This run uses the ASAP7 PDK with modified .lib files. The gates' delay, capacitance and power values were changed, so the results differ from those of the original ASAP7. The other PDK files (.lef, .gds, wire RC) are unchanged.

`src/rtl/game_pkg.sv`:
```
// Shared scene geometry, player physics defaults and the vertical motion state type.
// Imported by the player motion controller and its helpers.
package game_pkg;

    localparam int SCREEN_W  = 640;
    localparam int GRASS_TOP = 384;
    localparam int PLAYER_W  = 32;
    localparam int PLAYER_H  = 32;

    localparam int DEF_RANGE_X  = SCREEN_W - PLAYER_W;
    localparam int DEF_RANGE_Y  = GRASS_TOP - PLAYER_H;
    localparam int DEF_SPEED_X  = 2;
    localparam int DEF_JUMP_V   = 12;
    localparam int DEF_GRAVITY  = 1;
    localparam int DEF_MAX_FALL = 16;

    typedef enum logic {
        GROUND = 1'b0,
        AIR    = 1'b1
    } motion_state_t;

endpackage

```
`src/rtl/btn_sync.sv`:
```
// N-bit two-flop synchronizer for raw asynchronous button levels.
// Latency 2 cycles; no flow control, levels only.
module btn_sync #(
    parameter int N = 3
) (
    input  logic         clk,
    input  logic         rst_n,
    input  logic [N-1:0] async_in,
    output logic [N-1:0] sync_out
);

    logic [N-1:0] meta;

    always_ff @(posedge clk or negedge rst_n) begin
        if (!rst_n) begin
            meta     <= '0;
            sync_out <= '0;
        end else begin
            meta     <= async_in;
            sync_out <= meta;
        end
    end

endmodule

```
`src/rtl/player_motion_ctrl.sv`:
```
// Per-frame player motion: button-driven horizontal steps plus a jump/gravity FSM.
// Outputs update one cycle after frame_end and hold for the rest of the frame; no backpressure.
module player_motion_ctrl
    import game_pkg::*;
#(
    parameter int RANGE_X  = DEF_RANGE_X,
    parameter int RANGE_Y  = DEF_RANGE_Y,
    parameter int SPEED_X  = DEF_SPEED_X,
    parameter int JUMP_V   = DEF_JUMP_V,
    parameter int GRAVITY  = DEF_GRAVITY,
    parameter int MAX_FALL = DEF_MAX_FALL
) (
    input  logic              clk,
    input  logic              rst_n,
    input  logic              frame_end,
    input  logic              btn_left,
    input  logic              btn_right,
    input  logic              btn_jump,
    output logic [9:0]        px,
    output logic [9:0]        py,
    output logic signed [7:0] vy,
    output logic              in_air,
    output logic              landed
);

    localparam logic signed [10:0] SPX      = 11'(SPEED_X);
    localparam logic signed [10:0] RX       = 11'(RANGE_X);
    localparam logic signed [11:0] RY       = 12'(RANGE_Y);
    localparam logic signed [7:0]  JV       = 8'(JUMP_V);
    localparam logic signed [8:0]  GRV      = 9'(GRAVITY);
    localparam logic signed [8:0]  NEG_FALL = 9'(-MAX_FALL);

    logic [2:0]         btn_s;
    logic               left_s, right_s, jump_s;
    logic               jump_armed;
    motion_state_t      state, state_nxt;
    logic [9:0]         px_nxt, py_nxt;
    logic signed [7:0]  vy_nxt;
    logic               landed_nxt;
    logic               launch;
    logic signed [10:0] px_dec, px_inc;
    logic signed [11:0] s;
    logic signed [8:0]  vy_dec;

    btn_sync #(.N(3)) u_btn_sync (
        .clk      (clk),
        .rst_n    (rst_n),
        .async_in ({btn_jump, btn_right, btn_left}),
        .sync_out (btn_s)
    );

    assign left_s  = btn_s[0];
    assign right_s = btn_s[1];
    assign jump_s  = btn_s[2];

    // Widened so a step below zero or past the edge saturates instead of wrapping.
    assign px_dec = $signed({1'b0, px}) - SPX;
    assign px_inc = $signed({1'b0, px}) + SPX;
    assign s      = $signed({2'b00, py}) + $signed({{4{vy[7]}}, vy});
    assign vy_dec = $signed({vy[7], vy}) - GRV;

    assign launch = frame_end && (state == GROUND) && jump_s && jump_armed;
    assign in_air = (state == AIR);

    // A launch needs the jump button to have been seen released since the last one.
    always_ff @(posedge clk or negedge rst_n) begin
        if (!rst_n) begin
            jump_armed <= 1'b0;
        end else if (!jump_s) begin
            jump_armed <= 1'b1;
        end else if (launch) begin
            jump_armed <= 1'b0;
        end
    end

    always_comb begin
        state_nxt  = state;
        px_nxt     = px;
        py_nxt     = py;
        vy_nxt     = vy;
        landed_nxt = 1'b0;
        if (frame_end) begin
            if (left_s && !right_s) begin
                px_nxt = (px_dec < 0) ? 10'd0 : px_dec[9:0];
            end else if (right_s && !left_s) begin
                px_nxt = (px_inc > RX) ? RX[9:0] : px_inc[9:0];
            end
            case (state)
                GROUND: begin
                    if (launch) begin
                        vy_nxt    = JV;
                        state_nxt = AIR;
                    end
                end
                AIR: begin
                    if (s <= 0) begin
                        py_nxt     = '0;
                        vy_nxt     = '0;
                        state_nxt  = GROUND;
                        landed_nxt = 1'b1;
                    end else if (s > RY) begin
                        py_nxt = RY[9:0];
                        vy_nxt = '0;
                    end else begin
                        py_nxt = s[9:0];
                        vy_nxt = (vy_dec < NEG_FALL) ? NEG_FALL[7:0] : vy_dec[7:0];
                    end
                end
                default: state_nxt = GROUND;
            endcase
        end
    end

    always_ff @(posedge clk or negedge rst_n) begin
        if (!rst_n) begin
            state  <= GROUND;
            px     <= '0;
            py     <= '0;
            vy     <= '0;
            landed <= 1'b0;
        end else begin
            state  <= state_nxt;
            px     <= px_nxt;
            py     <= py_nxt;
            vy     <= vy_nxt;
            landed <= landed_nxt;
        end
    end

endmodule
```
`config.mk`:
```
export PLATFORM = asap7
export DESIGN_NAME = player_motion_ctrl
export DESIGN_NICKNAME = d
export VERILOG_FILES = /design/src/rtl/game_pkg.sv /design/src/rtl/btn_sync.sv /design/src/rtl/player_motion_ctrl.sv
export SDC_FILE = /design/constraint.sdc
export NUM_CORES = 1
export LEC_CHECK = 0
export BUFFER_PORTS_ARGS = -buffer_cell BUFx2_ASAP7_75t_R
export CAP_MARGIN = 0
export CELL_PAD_IN_SITES_DETAIL_PLACEMENT = 1
export CELL_PAD_IN_SITES_GLOBAL_PLACEMENT = 2
export CORE_MARGIN = 1.2
export CORE_UTILIZATION = 23
export CORNER = TC
export DETAILED_ROUTE_END_ITERATION = 10
export GPL_ROUTABILITY_DRIVEN = 1
export PLACE_DENSITY = 0.61
export SLEW_MARGIN = 20
export SYNTH_ARGS = -nofsm -noshare
export SYNTH_HDL_FRONTEND = slang
export SYNTH_HIERARCHICAL = 1
export SYNTH_MINIMUM_KEEP_SIZE = 0
export SYNTH_SLANG_ARGS = --single-unit
export TC_NLDM_LIB_FILES = /design/modified/asap7sc7p5t_AO_RVT_TT_nldm_211120.lib /design/modified/asap7sc7p5t_INVBUF_RVT_TT_nldm_220122.lib /design/modified/asap7sc7p5t_OA_RVT_TT_nldm_211120.lib /design/modified/asap7sc7p5t_SIMPLE_RVT_TT_nldm_211120.lib /design/modified/asap7sc7p5t_SEQ_RVT_TT_nldm_220123.lib
```
`constraint.sdc`:
```
# times in ps, capacitances in fF
create_clock -name clk -period 820 [get_ports clk]
set_input_delay 0 -clock clk [delete_from_list [all_inputs] [get_ports clk]]
set_output_delay 0 -clock clk [all_outputs]
set_load 0.5 [all_outputs]
```
`asap7_excerpts/config.mk`:
```
# From asap7/config.mk (excerpt)
# The design's config.mk overrides what is set with ?=.
export DONT_USE_CELLS          = *x1p*_ASAP7* *xp*_ASAP7*
export DONT_USE_CELLS          += SDF* ICG*
export MIN_ROUTING_LAYER       ?= M2
export MIN_CLK_ROUTING_LAYER   ?= M4
export MAX_ROUTING_LAYER       ?= M7
```
`asap7_excerpts/tech.lef`:
```
# From asap7/lef/asap7_tech_1x_201209.lef (excerpt)
LAYER M1
  TYPE ROUTING ;
  DIRECTION VERTICAL ;
  PITCH 0.036 ;
  WIDTH 0.018 ;
END M1
LAYER M2
  TYPE ROUTING ;
  DIRECTION HORIZONTAL ;
  WIDTH 0.018 ;
  PITCH 0.045 0.036 ;
END M2
LAYER M3
  TYPE ROUTING ;
  DIRECTION VERTICAL ;
  PITCH 0.036 ;
  WIDTH 0.018 ;
END M3
LAYER M4
  TYPE ROUTING ;
  DIRECTION HORIZONTAL ;
  PITCH 0.048 ;
  WIDTH 0.024 ;
END M4
LAYER M5
  TYPE ROUTING ;
  DIRECTION VERTICAL ;
  PITCH 0.048 ;
  WIDTH 0.024 ;
END M5
LAYER M6
  TYPE ROUTING ;
  DIRECTION HORIZONTAL ;
  PITCH 0.064 ;
  WIDTH 0.032 ;
END M6
LAYER M7
  TYPE ROUTING ;
  DIRECTION VERTICAL ;
  PITCH 0.064 ;
  WIDTH 0.032 ;
  TYPE ROUTING ;
  DIRECTION VERTICAL ;
END M7
# From asap7/lef/asap7sc7p5t_28_R_1x_220121a.lef (excerpt)
SITE asap7sc7p5t
  CLASS CORE ;
  SIZE 0.054 BY 0.270 ;
END asap7sc7p5t
```
`asap7_excerpts/setRC.tcl`:
```
# From asap7/setRC.tcl (excerpt)
# Resistance in kohm and capacitance in fF, per um of wire. Final timing uses extracted values instead.
set_layer_rc -layer M2 -resistance 4.62311E-02 -capacitance 1.84542E-01
set_layer_rc -layer M3 -resistance 3.63251E-02 -capacitance 1.53955E-01
set_layer_rc -layer M4 -resistance 2.03083E-02 -capacitance 1.89434E-01
set_layer_rc -layer M5 -resistance 1.93005E-02 -capacitance 1.71593E-01
set_layer_rc -layer M6 -resistance 1.18619E-02 -capacitance 1.76146E-01
set_layer_rc -layer M7 -resistance 1.25311E-02 -capacitance 1.47030E-01
set_wire_rc -signal -resistance 3.23151E-02 -capacitance 1.73323E-01
set_wire_rc -clock -resistance 5.13971E-02 -capacitance 1.44549E-01
```
`asap7_excerpts/modified/cells.lib`:
```
/* Modified .lib (not the original ASAP7 values) */
/* Excerpt of the modified library that the flow read. Cells: for some kinds of gate, the type with
   the most total area after synthesis of the first run. It also covers part of the worst setup path
   after synthesis of the first run. Delay tables are given for some arcs of that path, cut to the
   rows and columns near its slews and loads. Where several tables fit an arc's edges, the slowest
   sets its delay; tables that set no delay on this path are left out. Further tables are examples,
   with their first few index points only. Units and nominal conditions, the same in each file, are
   given once. Everything else is left out. */
/* /design/modified/asap7sc7p5t_AO_RVT_TT_nldm_211120.lib (modified) */
library (asap7sc7p5t_AO_RVT_TT_nldm_211120) {
  delay_model : table_lookup;
  capacitive_load_unit (1,ff);
  leakage_power_unit : "1pW";
  time_unit : "1ps";
  voltage_unit : "1V";
  nom_voltage : 0.7;
  lu_table_template (delay_template_7x7_x1) {
    variable_1 : input_net_transition;
    variable_2 : total_output_net_capacitance;
  }
  power_lut_template (power_template_7x7_x1) {
    variable_1 : input_transition_time;
    variable_2 : total_output_net_capacitance;
  }
  cell (AO21x1_ASAP7_75t_R) {
    area : 0.08748;
    leakage_power () {
      value : 98.2797;
    }
    pin (Y) {
      direction : output;
      function : "(A1 * A2) + (B)";
      timing () {
        related_pin : "A1";
        timing_sense : positive_unate;
        timing_type : combinational;
        cell_rise (delay_template_7x7_x1) {
          index_1 ("5, 10");
          index_2 ("0.72, 1.44");
          values ( \
            "12.9579, 15.5013", \
            "13.819, 16.361" \
          );
        }
      }
      internal_power () {
        related_pin : "B";
        when : "(!A1 * !A2)";
        rise_power (power_template_7x7_x1) {
          index_1 ("5, 10");
          index_2 ("0.72, 1.44, 2.88");
          values ( \
            "0.0909648, 0.0946134, 0.0976005", \
            "0.0872208, 0.0906633, 0.0937602" \
          );
        }
      }
    }
    pin (A1) {
      direction : input;
      capacitance : 0.633868;
      rise_capacitance : 0.633868;
      fall_capacitance : 0.624126;
    }
    pin (A2) {
      direction : input;
      capacitance : 0.649823;
      rise_capacitance : 0.649823;
      fall_capacitance : 0.649355;
    }
    pin (B) {
      direction : input;
      capacitance : 0.65064;
      rise_capacitance : 0.643541;
      fall_capacitance : 0.65064;
    }
  }
}
/* /design/modified/asap7sc7p5t_INVBUF_RVT_TT_nldm_220122.lib (modified) */
library (asap7sc7p5t_INVBUF_RVT_TT_nldm_211120) {
  lu_table_template (delay_template_7x7_x1) {
    variable_1 : input_net_transition;
    variable_2 : total_output_net_capacitance;
  }
  power_lut_template (power_template_7x7_x1) {
    variable_1 : input_transition_time;
    variable_2 : total_output_net_capacitance;
  }
  cell (BUFx3_ASAP7_75t_R) {
    area : 0.08748;
    pin (Y) {
      direction : output;
      function : "A";
      timing () {
        related_pin : "A";
        timing_sense : positive_unate;
        timing_type : combinational;
        cell_fall (delay_template_7x7_x1) {
          index_1 ("10, 20, 40");
          index_2 ("5.76, 11.52, 23.04");
          values ( \
            "31.8639, 40.605, 57.2386", \
            "36.6444, 45.1637, 61.782", \
            "45.0874, 53.861, 70.3226" \
          );
        }
      }
    }
    pin (A) {
      direction : input;
      capacitance : 0.774396;
      rise_capacitance : 0.774396;
      fall_capacitance : 0.774366;
    }
  }
  cell (BUFx6f_ASAP7_75t_R) {
    area : 0.1458;
    leakage_power () {
      value : 257.841;
    }
    pin (Y) {
      direction : output;
      function : "A";
    }
    pin (A) {
      direction : input;
      capacitance : 1.47953;
      rise_capacitance : 1.47808;
      fall_capacitance : 1.47953;
    }
  }
  cell (INVx1_ASAP7_75t_R) {
    area : 0.04374;
    leakage_power () {
      value : 32.7416;
    }
    pin (Y) {
      direction : output;
      function : "!A";
      timing () {
        related_pin : "A";
        timing_sense : negative_unate;
        timing_type : combinational;
        cell_rise (delay_template_7x7_x1) {
          index_1 ("5, 10, 20");
          index_2 ("0.72, 1.44");
          values ( \
            "8.42672, 12.0063", \
            "10.6132, 14.1714", \
            "14.1437, 18.6277" \
          );
        }
      }
      internal_power () {
        related_pin : "A";
        rise_power (power_template_7x7_x1) {
          index_1 ("5, 10, 20");
          index_2 ("0.72, 1.44, 2.88");
          values ( \
            "0.181148, 0.185888, 0.18909", \
            "0.173193, 0.177665, 0.179034", \
            "0.170404, 0.17323, 0.178849" \
          );
        }
      }
    }
    pin (A) {
      direction : input;
      capacitance : 0.60133;
      rise_capacitance : 0.60133;
      fall_capacitance : 0.601058;
    }
  }
}
/* /design/modified/asap7sc7p5t_OA_RVT_TT_nldm_211120.lib (modified) */
library (asap7sc7p5t_OA_RVT_TT_nldm_211120) {
  lu_table_template (delay_template_7x7_x1) {
    variable_1 : input_net_transition;
    variable_2 : total_output_net_capacitance;
  }
  cell (OA21x2_ASAP7_75t_R) {
    area : 0.10206;
    leakage_power () {
      value : 115.584;
    }
    pin (Y) {
      direction : output;
      function : "(A1 * B) + (A2 * B)";
    }
    pin (A1) {
      direction : input;
      capacitance : 0.687808;
      rise_capacitance : 0.67846;
      fall_capacitance : 0.687808;
    }
    pin (A2) {
      direction : input;
      capacitance : 0.725265;
      rise_capacitance : 0.724066;
      fall_capacitance : 0.725265;
    }
    pin (B) {
      direction : input;
      capacitance : 0.710091;
      rise_capacitance : 0.710091;
      fall_capacitance : 0.700738;
    }
  }
  cell (OA31x2_ASAP7_75t_R) {
    area : 0.2187;
    pin (Y) {
      direction : output;
      function : "(A1 * B1) + (A2 * B1) + (A3 * B1)";
      timing () {
        related_pin : "A1";
        timing_sense : positive_unate;
        timing_type : combinational;
        cell_fall (delay_template_7x7_x1) {
          index_1 ("10, 20, 40");
          index_2 ("1.44, 2.88, 5.76");
          values ( \
            "25.2874, 28.7951, 34.5513", \
            "27.2981, 30.7953, 36.5557", \
            "30.6991, 34.2682, 40.0983" \
          );
        }
      }
    }
    pin (A1) {
      direction : input;
      capacitance : 1.09338;
      rise_capacitance : 1.0733;
      fall_capacitance : 1.09338;
    }
    pin (A2) {
      direction : input;
      capacitance : 1.09903;
      rise_capacitance : 1.08097;
      fall_capacitance : 1.09903;
    }
    pin (A3) {
      direction : input;
      capacitance : 1.31891;
      rise_capacitance : 1.31891;
      fall_capacitance : 1.31709;
    }
    pin (B1) {
      direction : input;
      capacitance : 0.622232;
      rise_capacitance : 0.622232;
      fall_capacitance : 0.612621;
    }
  }
}
/* /design/modified/asap7sc7p5t_SIMPLE_RVT_TT_nldm_211120.lib (modified) */
library (asap7sc7p5t_SIMPLE_RVT_TT_nldm_211120) {
  lu_table_template (delay_template_7x7_x1) {
    variable_1 : input_net_transition;
    variable_2 : total_output_net_capacitance;
  }
  cell (AND2x4_ASAP7_75t_R) {
    area : 0.1458;
    pin (Y) {
      direction : output;
      function : "(A * B)";
      timing () {
        related_pin : "A";
        timing_sense : positive_unate;
        timing_type : combinational;
        cell_fall (delay_template_7x7_x1) {
          index_1 ("10, 20, 40");
          index_2 ("2.88, 5.76");
          values ( \
            "29.2435, 33.536", \
            "34.4017, 38.7183", \
            "43.7094, 48.0228" \
          );
        }
      }
    }
    pin (A) {
      direction : input;
      capacitance : 1.42172;
      rise_capacitance : 1.42172;
      fall_capacitance : 1.39019;
    }
    pin (B) {
      direction : input;
      capacitance : 1.37112;
      rise_capacitance : 1.36978;
      fall_capacitance : 1.37112;
    }
  }
  cell (AND3x1_ASAP7_75t_R) {
    area : 0.08748;
    leakage_power () {
      value : 60.456;
    }
    pin (Y) {
      direction : output;
      function : "(A * B * C)";
    }
    pin (A) {
      direction : input;
      capacitance : 0.819759;
      rise_capacitance : 0.818852;
      fall_capacitance : 0.819759;
    }
    pin (B) {
      direction : input;
      capacitance : 0.768691;
      rise_capacitance : 0.768691;
      fall_capacitance : 0.75213;
    }
    pin (C) {
      direction : input;
      capacitance : 0.767683;
      rise_capacitance : 0.767683;
      fall_capacitance : 0.749595;
    }
  }
  cell (FAx1_ASAP7_75t_R) {
    area : 0.20412;
    pin (CON) {
      direction : output;
      function : "(!A * !B) + (!A * !CI) + (!B * !CI)";
      timing () {
        related_pin : "CI";
        timing_sense : negative_unate;
        timing_type : combinational;
        when : "(!A * B)";
        cell_rise (delay_template_7x7_x1) {
          index_1 ("5, 10, 20, 40");
          index_2 ("2.88, 5.76, 11.52");
          values ( \
            "25.7615, 42.0503, 74.515", \
            "26.8618, 43.3035, 75.7836", \
            "29.0863, 45.499, 77.9666", \
            "33.843, 50.152, 82.6726" \
          );
        }
      }
    }
    pin (SN) {
      direction : output;
      function : "(A * B * !CI) + (A * !B * CI) + (!A * B * CI) + (!A * !B * !CI)";
    }
    pin (A) {
      direction : input;
      capacitance : 2.0462;
      rise_capacitance : 2.04208;
      fall_capacitance : 2.0462;
    }
    pin (B) {
      direction : input;
      capacitance : 2.23632;
      rise_capacitance : 2.23536;
      fall_capacitance : 2.23632;
    }
    pin (CI) {
      direction : input;
      capacitance : 1.6738;
      rise_capacitance : 1.67138;
      fall_capacitance : 1.6738;
    }
  }
  cell (MAJx2_ASAP7_75t_R) {
    area : 0.13122;
    leakage_power () {
      value : 114.052;
    }
    pin (Y) {
      direction : output;
      function : "(A * B) + (A * C) + (B * C)";
    }
    pin (A) {
      direction : input;
      capacitance : 0.669332;
      rise_capacitance : 0.668924;
      fall_capacitance : 0.669332;
    }
    pin (B) {
      direction : input;
      capacitance : 1.26304;
      rise_capacitance : 1.25302;
      fall_capacitance : 1.26304;
    }
    pin (C) {
      direction : input;
      capacitance : 1.07409;
      rise_capacitance : 1.07409;
      fall_capacitance : 1.07316;
    }
  }
  cell (NAND2x1_ASAP7_75t_R) {
    area : 0.08748;
    leakage_power () {
      value : 73.9008;
    }
    pin (Y) {
      direction : output;
      function : "(!A) + (!B)";
      timing () {
        related_pin : "A";
        timing_sense : negative_unate;
        timing_type : combinational;
        cell_rise (delay_template_7x7_x1) {
          index_1 ("5, 10, 20");
          index_2 ("0.72, 1.44");
          values ( \
            "11.8299, 15.2091", \
            "13.7854, 17.2756", \
            "17.9558, 21.3801" \
          );
        }
      }
    }
    pin (A) {
      direction : input;
      capacitance : 0.930772;
      rise_capacitance : 0.930772;
      fall_capacitance : 0.896733;
    }
    pin (B) {
      direction : input;
      capacitance : 0.930911;
      rise_capacitance : 0.929512;
      fall_capacitance : 0.930911;
    }
  }
  cell (NOR2x1_ASAP7_75t_R) {
    area : 0.08748;
    leakage_power () {
      value : 84.5247;
    }
    pin (Y) {
      direction : output;
      function : "(!A * !B)";
      timing () {
        related_pin : "A";
        timing_sense : negative_unate;
        timing_type : combinational;
        cell_rise (delay_template_7x7_x1) {
          index_1 ("5, 10, 20");
          index_2 ("0.72, 1.44, 2.88");
          values ( \
            "11.0154, 14.3454, 20.9054", \
            "12.8, 16.1562, 22.7504", \
            "15.6334, 19.3681, 25.9976" \
          );
        }
      }
    }
    pin (A) {
      direction : input;
      capacitance : 1.16158;
      rise_capacitance : 1.11794;
      fall_capacitance : 1.16158;
    }
    pin (B) {
      direction : input;
      capacitance : 1.17993;
      rise_capacitance : 1.17993;
      fall_capacitance : 1.17706;
    }
  }
  cell (OR2x2_ASAP7_75t_R) {
    area : 0.08748;
    leakage_power () {
      value : 138.171;
    }
    pin (Y) {
      direction : output;
      function : "(A) + (B)";
    }
    pin (A) {
      direction : input;
      capacitance : 0.511784;
      rise_capacitance : 0.500413;
      fall_capacitance : 0.511784;
    }
    pin (B) {
      direction : input;
      capacitance : 0.525972;
      rise_capacitance : 0.525972;
      fall_capacitance : 0.524755;
    }
  }
  cell (OR3x1_ASAP7_75t_R) {
    area : 0.08748;
    pin (Y) {
      direction : output;
      function : "(A) + (B) + (C)";
      timing () {
        related_pin : "C";
        timing_sense : positive_unate;
        timing_type : combinational;
        cell_fall (delay_template_7x7_x1) {
          index_1 ("10, 20, 40");
          index_2 ("1.44, 2.88");
          values ( \
            "23.523, 27.8071", \
            "25.0231, 29.2895", \
            "27.7039, 31.9998" \
          );
        }
      }
    }
    pin (A) {
      direction : input;
      capacitance : 0.597424;
      rise_capacitance : 0.597424;
      fall_capacitance : 0.595306;
    }
    pin (B) {
      direction : input;
      capacitance : 0.558593;
      rise_capacitance : 0.54716;
      fall_capacitance : 0.558593;
    }
    pin (C) {
      direction : input;
      capacitance : 0.558881;
      rise_capacitance : 0.546383;
      fall_capacitance : 0.558881;
    }
  }
  cell (TIEHIx1_ASAP7_75t_R) {
    area : 0.04374;
    leakage_power () {
      value : 0.561173;
    }
    pin (H) {
      direction : output;
      function : "1";
    }
  }
  cell (XNOR2x2_ASAP7_75t_R) {
    area : 0.16038;
    leakage_power () {
      value : 132.461;
    }
    pin (Y) {
      direction : output;
      function : "(A * B) + (!A * !B)";
      timing () {
        related_pin : "A";
        timing_sense : positive_unate;
        timing_type : combinational;
        when : "B";
        cell_fall (delay_template_7x7_x1) {
          index_1 ("5, 10, 20, 40");
          index_2 ("1.44, 2.88");
          values ( \
            "25.008, 28.3883", \
            "26.2366, 29.6117", \
            "28.5822, 31.9884", \
            "33.0884, 36.4452" \
          );
        }
      }
    }
    pin (A) {
      direction : input;
      capacitance : 1.08937;
      rise_capacitance : 1.0846;
      fall_capacitance : 1.08937;
    }
    pin (B) {
      direction : input;
      capacitance : 1.05319;
      rise_capacitance : 1.05319;
      fall_capacitance : 0.936062;
    }
  }
}
/* /design/modified/asap7sc7p5t_SEQ_RVT_TT_nldm_220123.lib (modified) */
library (asap7sc7p5t_SEQ_RVT_TT_nldm_220123) {
  lu_table_template (delay_template_7x7) {
    variable_1 : input_net_transition;
    variable_2 : total_output_net_capacitance;
  }
  power_lut_template (passive_power_template_7x1) {
    variable_1 : input_transition_time;
  }
  cell (DFFASRHQNx1_ASAP7_75t_R) {
    area : 0.37908;
    leakage_power () {
      value : 230.844;
    }
    pin (QN) {
      direction : output;
      function : "IQN";
      timing () {
        related_pin : "CLK";
        timing_sense : non_unate;
        timing_type : rising_edge;
        cell_fall (delay_template_7x7) {
          index_1 ("5, 10, 20");
          index_2 ("0.72, 1.44");
          values ( \
            "64.349, 71.5036", \
            "66.4542, 73.6252", \
            "70.5838, 77.7568" \
          );
        }
      }
    }
    pin (CLK) {
      direction : input;
      capacitance : 0.64343;
      rise_capacitance : 0.64343;
      fall_capacitance : 0.640923;
      internal_power () {
        when : "(!D * !RESETN * !SETN * !QN)";
        rise_power (passive_power_template_7x1) {
          index_1 ("5, 10, 20");
          values ( \
            "0.357799, 0.353905, 0.347366" \
          );
        }
      }
    }
    pin (D) {
      direction : input;
      capacitance : 0.780734;
      rise_capacitance : 0.780734;
      fall_capacitance : 0.776669;
    }
    pin (RESETN) {
      direction : input;
      capacitance : 1.02831;
      rise_capacitance : 1.02831;
      fall_capacitance : 1.02488;
    }
    pin (SETN) {
      direction : input;
      capacitance : 1.50044;
      rise_capacitance : 1.49736;
      fall_capacitance : 1.50044;
    }
    ff (IQN,IQNN) {
      clear : "!SETN";
      clocked_on : "CLK";
      next_state : "!D";
      preset : "!RESETN";
    }
  }
}
```
The following results are with the modified .lib, not the original.
==> The excerpt's cells in the synthesized netlist of the first run <==
{ "synth_cells_by_type": {"columns": ["cell", "count", "total_area_um2"], "rows": [
  ["DFFASRHQNx1", 35, 13.268],
  ["AO21x1", 28, 2.449],
  ["INVx1", 36, 1.575],
  ["NAND2x1", 18, 1.575],
  ["AND3x1", 16, 1.400],
  ["XNOR2x2", 7, 1.123],
  ["OA21x2", 10, 1.021],
  ["NOR2x1", 11, 0.962],
  ["OR2x2", 9, 0.787],
  ["OR3x1", 9, 0.787],
  ["BUFx6f", 5, 0.729],
  ["OA31x2", 3, 0.656],
  ["MAJx2", 4, 0.525],
  ["AND2x4", 3, 0.437],
  ["BUFx3", 3, 0.262],
  ["FAx1", 1, 0.204],
  ["TIEHIx1", 2, 0.087],
  ["types not in the excerpt (31)", 117, 13.778],
  ["all cells", 317, 41.626]
]} }

==> Slew, load and delay along the worst setup path after synthesis of the first run <==
No wires, ideal clock.
{ "synth_launch": {"path_kind": "reg-to-reg", "launch_clock_arrival_ps": 0.0} }
{ "synth_path_arcs": {"columns": ["cell", "arc", "edge_in_out", "input_transition_ps", "fanout", "load_fF", "cell_delay_ps"], "rows": [
  ["DFFASRHQNx1", "CLK->QN", "rise->fall", 0.0, 1, 0.77, 62.8],
  ["BUFx3", "A->Y", "fall->fall", 26.7, 8, 6.31, 40.3],
  ["OR2x2", "A->Y", "fall->fall", 24.9, 2, 2.30, 21.9],
  ["FAx1", "CI->CON", "fall->rise", 11.0, 4, 4.41, 35.8],
  ["OAI21x1", "A2->Y", "rise->fall", 73.6, 2, 1.37, 20.4],
  ["OA21x2", "A2->Y", "fall->fall", 23.1, 3, 3.81, 34.2],
  ["XNOR2x2", "A->Y", "fall->fall", 19.1, 2, 0.96, 27.2],
  ["OR5x1", "B->Y", "fall->fall", 9.7, 2, 1.61, 33.6],
  ["OA31x2", "A1->Y", "fall->fall", 16.4, 2, 3.13, 30.6],
  ["AND2x4", "A->Y", "fall->fall", 18.9, 7, 5.42, 37.6],
  ["OR3x1", "C->Y", "fall->fall", 19.4, 1, 1.48, 25.1],
  ["BUFx6f", "A->Y", "fall->fall", 12.8, 4, 5.46, 27.1],
  ["OAI22x1", "B2->Y", "fall->rise", 14.3, 1, 0.78, 15.1]
]} }
{ "synth_path_end": {"arrival_time_ps": 411.7, "required_time_ps": 786.6, "slack_ps": 374.9} }

The following results are with the modified .lib, not the original.
==> results.md, run 1 <==
* RSZ-0062 raised after global routing: no
* # fillers at 977
* Max Slew Vio Count at 0
* CTS Root Cell: BUFx4
* Htree depth at 2
* Max-cap viol count at 0
* Number of port buffers at 33
* Core footprint at 177 um^2
* Fin cells at 486
* First-pass GRT wire length at 1580 um
* Crit path DAT at 539 ps
* Setup TNS Final at 0 ps
* FF+latch count, synth at 35
* Initial Util at 23.5%
* Final HPWL DP at 745 um
* Syn Inst Count at 317
* Area after DPL at 46.5 um^2
* Gp weighted congestion at 0.522
* Worst R2R Setup Slack at 342 ps
* Num CTS Buffers at 5
* IO Pins at 36
* Vias in the first global route at 3,033
* Final worst clock skew at 5.66 ps
* Die area at 251 um^2
* Synth top area share at 31.9%
* Status: finished clean
* Final instance area at 48.2 um^2
* Starting DRT DRC Count at 93
* Lkg Pwr at 0.0241 uW
* Pin count of the biggest net entering global routing at 36
* CTS Buffer Depth at 2
* Hold Path Class: in -> reg
* Vias at 3,192
* All-Layer GR Usage at 4.95%
* Routed length on M4 at 52 um
* Crit path max fanout at 8
* Share of cells above drive strength 1 at 34.8%
* Cell Area, Synth at 41.6 um^2
* Hold path start: frame_end
* CP Launch Type: flop
* Area contributors post-synth: DFFASRHQNx1 32%, AO21x1 5.9%, INVx1 3.8%
* Drc violations at 0
* Synthesis Warnings at 33
* Worst R2R Path Depth at 9
* Die width at 15.9 um
* Clock slew at reported path FFs at 31 ps
* Biggest area consumer among synthesized cells: DFFASRHQNx1
* Reg2reg start: vy[1]
* CTS resizes at 0
* Pwr/cell area at 10,800 nW/um^2
* Worst slew pin tran at 198 ps
* # Post-CTS Setup Buffers at 0
* TritonCTS Sinks at 35
* Die Ht at 15.9 um
* CTS tree: built
* Min Hold Slack at 1.33 ps
* Crit Path Class: reg -> reg
* Number of diodes at 0
* Hold Crit Depth at 5
* Avg WL per Cell at 2.06 um
* Avg Cell Area, Syn at 0.131 um^2
* Dpl cells at 464
* Sequential element share of the synthesized area at 31.9%
* Critical Path RT at 881 ps
* Reg2reg end: vy[5]
* GRT overflow at 0
* Period minus WS final at 478 ps
* Vias per cell at 6.57
* Peak VDD IR at 0.00229 V
* Synth unique cells at 48
* Max Fclk at 2090 MHz
* Setup-failing EPs final at 0
* WL final at 1000 um
* Post-route ant nets at 0
* Relative slew slack at 38.1%
* Crit path capture type: flop
* Row cnt at 49
* Hold worst-path end: in_air
* Worst-Skew Late Latency at 79 ps
* M2 wire length at 444 um
* Final hold violations at 0
* Nets at 396
* Total chip power at 523 uW
* Layout area overhead at 15.9%
* Drt first pass iters at 3
* M3 routed WL at 482 um
* Final period util at 58.3%
## critical path, stage by stage (launching register included)
cell and delay [ps]:
DFFASRHQNx1 120, OA211x2 67, AOI211x1 29, XNOR2x1 27, XNOR2x1 28, OR5x1 40, OA31x2 31, NAND2x2 30
AND3x2 60, AO221x2 27
## cells in the mapped netlist, drive strengths merged
cell type	count
XNOR2	9
INV	44
AND2	16
OA22	1
OAI21	8
FA	1
OA31	3
AND4	4
OA21	10
AOI22	2
TIEHI	2
NAND2	19
AO221	9
AND5	1
TIELO	1
AO32	6
AO31	1
NAND3	1
AND3	19
OAI22	6
AO21	29
MAJ	4
NOR2	11
AOI211	1
NOR3	1
DFFASRHQN	35
OR5	2
AO22	8
AOI21	4
OR3	9
OR4	7
XOR2	8
OA222	1
BUF	19
OA211	6
OR2	9
## registers in the layout, indices dropped and copies added (netlist names)
register and count:
vy 8, u_btn_sync/meta 3, px 9, py 9, landed 1, u_btn_sync/sync_out 3, jump_armed 1, in_air 1
## layout make-up
class                      instances  area [um^2]  area share (%)
tap                               98         2.86            5.92
timing repair buffer              50         3.66            7.59
inverter                          44         2.13            4.41
tie                               37         1.62            3.35
sequential                        35         13.3            27.5
clock buffer                       6        0.583            1.21
multi-input combinational        216         24.1            50.0
## worst max path at each step
stage	depth (start not counted)	endpoint	startpoint
final	9	vy[5]	vy[1]
after global placement	9	vy[5]	vy[1]
after CTS	9	vy[5]	vy[1]
after detailed placement	9	py[0]	vy[1]
after global routing	9	vy[5]	vy[1]
after floorplan	12	vy[7]	vy[0]
## repair_timing
action / 4_1_cts / 5_1_grt
endpoints found under the hold margin: 43 / 0
hold buffers: 16 / 0
setup endpoints to repair: 0 / 0
## stage by stage
stage | setup slack [ps] | util (%)
2_1_floorplan | 375 | -
3_3_place_gp | 347 | 26.2
3_5_place_dp | 344 | 26.2
4_1_cts | 340 | 27.2
5_1_grt | 327 | 27.2
6_report | 342 | 27.2
## cells in the final DEF, fill, tap and decap left out, drive strengths merged, types with 4 or more instances in the layout
master / count
AND2: 16
AND3: 19
AND4: 4
AO21: 29
AO22: 8
AO221: 9
AO32: 6
AOI21: 4
BUF: 56
DFFASRHQN: 35
INV: 44
MAJ: 4
NAND2: 19
NOR2: 11
OA21: 10
OA211: 6
OAI21: 8
OAI22: 6
OR2: 9
OR3: 9
OR4: 7
TIEHI: 35
XNOR2: 9
XOR2: 8
## power breakdown
part / switching, uW / internal, uW
Sequential: 41.8 / 93.1
Combinational: 166 / 184
Clock: 20.7 / 18.4
Total: 228 / 295
## layer usage
metal / global-route usage, % / vias up / share of wire (%)
M5: 1.29 / 0 / 2.2
M7: 0 / - / 0
M1: - / 1203 / -
M2: 11.6 / 1847 / 44
M3: 9.98 / 118 / 48
M6: 0 / 0 / 0
M4: 1.11 / 24 / 5.2
## kinds of logic after synthesis
| logic type | Yosys count | share of synthesized area (%) |
|---|---|---|
| xor+xnor | 17 | 6.65 |
| flops | 35 | 31.9 |
| fa+ha+maj | 5 | 1.75 |
| simple gates | 99 | 22.4 |
| buf+inv | 63 | 9.84 |
| compound gates | 95 | 27.1 |
| other cells | 3 | 0.315 |
Note: power is estimated with default switching activity, not from simulation.
==> inputs of run 2 (changes only) <==
==> constraint.sdc (replaced) <==
# times in ps, capacitances in fF
create_clock -name clk -period 467 [get_ports clk]
set_input_delay 0 -clock clk [delete_from_list [all_inputs] [get_ports clk]]
set_output_delay 0 -clock clk [all_outputs]
set_load 0.5 [all_outputs]
The following results are with the modified .lib, not the original.
==> run 2 against run 1 <==
Sequential cell count is the same. Sequential power grew 59%. Final area grew 3.8%. Hold slack gained 7.8 ps. Via count grew 2.8%. Fmax grew 5.9%. Sequential share of layout area shrank 1.0 points. Power grew 87%. Critical path depth is the same. Die area is the same. Core utilization grew 1.0 points. Non-clock buffer count grew 19. Critical path type unchanged. Largest cell class unchanged. Highest routed layer unchanged.
==> results.md, run 2 (synthesis results as in run 1) <==
* GRT overflow at 0 (unchanged)
* Most frequent cells in the layout: 53 x BUFx2, 36 x INVx1, 35 x DFFASRHQNx1, 35 x TIEHIx1, 28 x AO21x1
* Max Fclk at 2220 MHz (+5.9%)
* CP top delay family: simple AND/OR/NAND/NOR gates
* Die width at 15.9 um (unchanged)
* Vias per cell at 6.47 (-1.5%)
* Largest registers: px x9, py x9, vy x8
* Setup-failing EPs final at 0 (unchanged)
* Lkg Pwr at 0.0258 uW (+6.9%)
* Core footprint at 177 um^2 (unchanged)
* Num CTS Buffers at 5 (unchanged)
* Area after DPL at 47.9 um^2 (+3.0%)
* Row cnt at 49 (unchanged)
* WL final at 1070 um (+6.3%)
* Worst slew pin tran at 133 ps (-65.3 ps)
* Gate power share at 69.5% (+2.7 points)
* Hold Path Class: in -> reg
* Min Hold Slack at 9.14 ps (+7.81 ps)
* Drc violations at 0 (unchanged)
* Number of diodes at 0 (unchanged)
* Max Slew Vio Count at 0 (unchanged)
* Gp weighted congestion at 0.510 (-2.3%)
* Nets at 415 (+4.8%)
* Period minus WS final at 451 ps (-26.6 ps)
* Crit path DAT at 515 ps (-24 ps)
* Cell-internal power at 564 uW (+91%)
* Flop pwr share at 21.8% (-4.0 points)
* CTS Buffer Depth at 2 (unchanged)
* Drt first pass iters at 2 (-1)
* Worst R2R Setup Slack at 16 ps (-326 ps)
* CTS Root Cell: BUFx4
* Crit path max fanout at 6 (-2)
* Final hold violations at 0 (unchanged)
* Post-route ant nets at 0 (unchanged)
* Avg WL per Cell at 2.10 um (+1.9%)
* Vias in the first global route at 3,032 (-0.033%)
* Final HPWL DP at 806 um (+8.2%)
* Share of cells above drive strength 1 at 38.1% (+3.3 points)
* CP Launch Type: flop
* Clock power frac at 8.7% (+1.2 points)
* IO Pins at 36 (unchanged)
* Critical-path cell list: XOR2x2, AND4x1, AO221x1, XOR2x1, OR5x1, OA31x2, NAND2x2, AND3x2, AO22x1
* Starting DRT DRC Count at 81 (-13%)
* Worst path max stage delay at 111 ps (-9 ps)
* Sw Ratio at 42.3% (-1.3 points)
* CTS tree: built
* Initial Util at 23.5% (unchanged)
* All-Layer GR Usage at 5.22% (+0.27 points)
* Crit Path Class: reg -> reg
* Sw Pwr at 414 uW (+81%)
* Pin count of the biggest net entering global routing at 21 (-42%)
* Status: finished clean
* # fillers at 990 (+1.3%)
* Crit path capture type: flop
* CTS resizes at 0 (unchanged)
* Clock slew at reported path FFs at 36 ps (+5 ps)
* Critical Path Slowest Stage Cell: DFFASRHQNx1
* RSZ-0062 raised after global routing: no
* Setup TNS Final at 0 ps (unchanged)
* Critical Path RT at 530 ps (-351 ps)
* First-pass GRT wire length at 1630 um (+2.9%)
* Most common cell after layout, fill and taps aside: BUFx2
* Number of port buffers at 33 (unchanged)
* Die area at 251 um^2 (unchanged)
* Relative slew slack at 58.5% (+20 points)
* Peak VDD IR at 0.00410 V (+79%)
* Max-cap viol count at 0 (unchanged)
* Die Ht at 15.9 um (unchanged)
* Pwr/cell area at 19,500 nW/um^2 (+80%)
* Buf+Inv Stages, Crit Path at 0 (unchanged)
* Final instance area at 50.1 um^2 (+3.8%)
* Total chip power at 978 uW (+87%)
* Vias at 3,280 (+2.8%)
* Final period util at 96.6% (+38 points)
* Final worst clock skew at 5.28 ps (-0.377 ps)
* Layout area overhead at 20.4%
* TritonCTS Sinks at 35 (unchanged)
* Worst-Skew Late Latency at 81 ps (+2 ps)
* Htree depth at 2 (unchanged)
## run 2: changes by cell type in the layout (fill, tap and decap cells not counted), sizes merged
cell,delta
BUF,+21
## run 2: layer usage
metal  track usage (%)  routed length [um]  vias to the layer above
M2                12.7                 486                     1903
M4                1.33                  52                       25
M6                   0                   0                        0
M7                   0                   0                        -
M5                1.32                  23                        0
M3                10.1                 502                      108
M1                   -                   -                     1244
## run 2: metrics by stage
step / setup WS (ps) / instances / util (%)
detailed placement: 19.9 / 480 / 27.0
global route: 2.67 / 507 / 28.3
global placement: 28.3 / 480 / 27.0
CTS: 15.7 / 507 / 28.3
floorplan: 21.9 / 351 / -
finish: 15.8 / 507 / 28.3
## run 2: tightest hold or removal path, cell delays in order
cell and delay [ps]:
BUFx2 20, BUFx2 23, BUFx2 23, BUFx2 23
BUFx2 24
## run 2: cell type report
type	instances	area [um^2]	share of cell area, %
clock buffers	8	0.816	1.63
inverters	44	2.13	4.25
multi-input cells	216	24.1	48.2
flip-flops and latches	35	13.3	26.5
well taps	98	2.86	5.70
tie cells	37	1.62	3.23
repair buffers	69	5.28	10.5
## run 2: what timing repair did
item / in CTS / in global routing
setup buffers: 0 / 0
endpoints found under the hold margin: 31 / 0
hold buffers: 19 / 0
## run 2: power groups by stage
| stage | Clock (uW) | Sequential [uW] | Combinational (uW) |
|---|---|---|---|
| 6_report | 84.7 | 214 | 680 |
| 3_5_place_dp | 0 | 216 | 680 |
| 2_1_floorplan | 0 | 197 | 594 |
| 5_1_grt | 89.2 | 217 | 711 |
| 3_3_place_gp | 0 | 217 | 677 |
| 4_1_cts | 86.4 | 214 | 685 |
## run 2: worst paths after layout
kind | depth (start not counted) | endpoint | start
max in group asynchronous | 5 | py[6] | rst_n
min | 5 | u_btn_sync/meta[1] | btn_right
max | 9 | py[0] | vy[5]
min in group asynchronous | 5 | px[3] | rst_n
max reg2reg | 9 | py[0] | vy[5]
min reg2reg | 1 | u_btn_sync/sync_out[0] | u_btn_sync/meta[0]
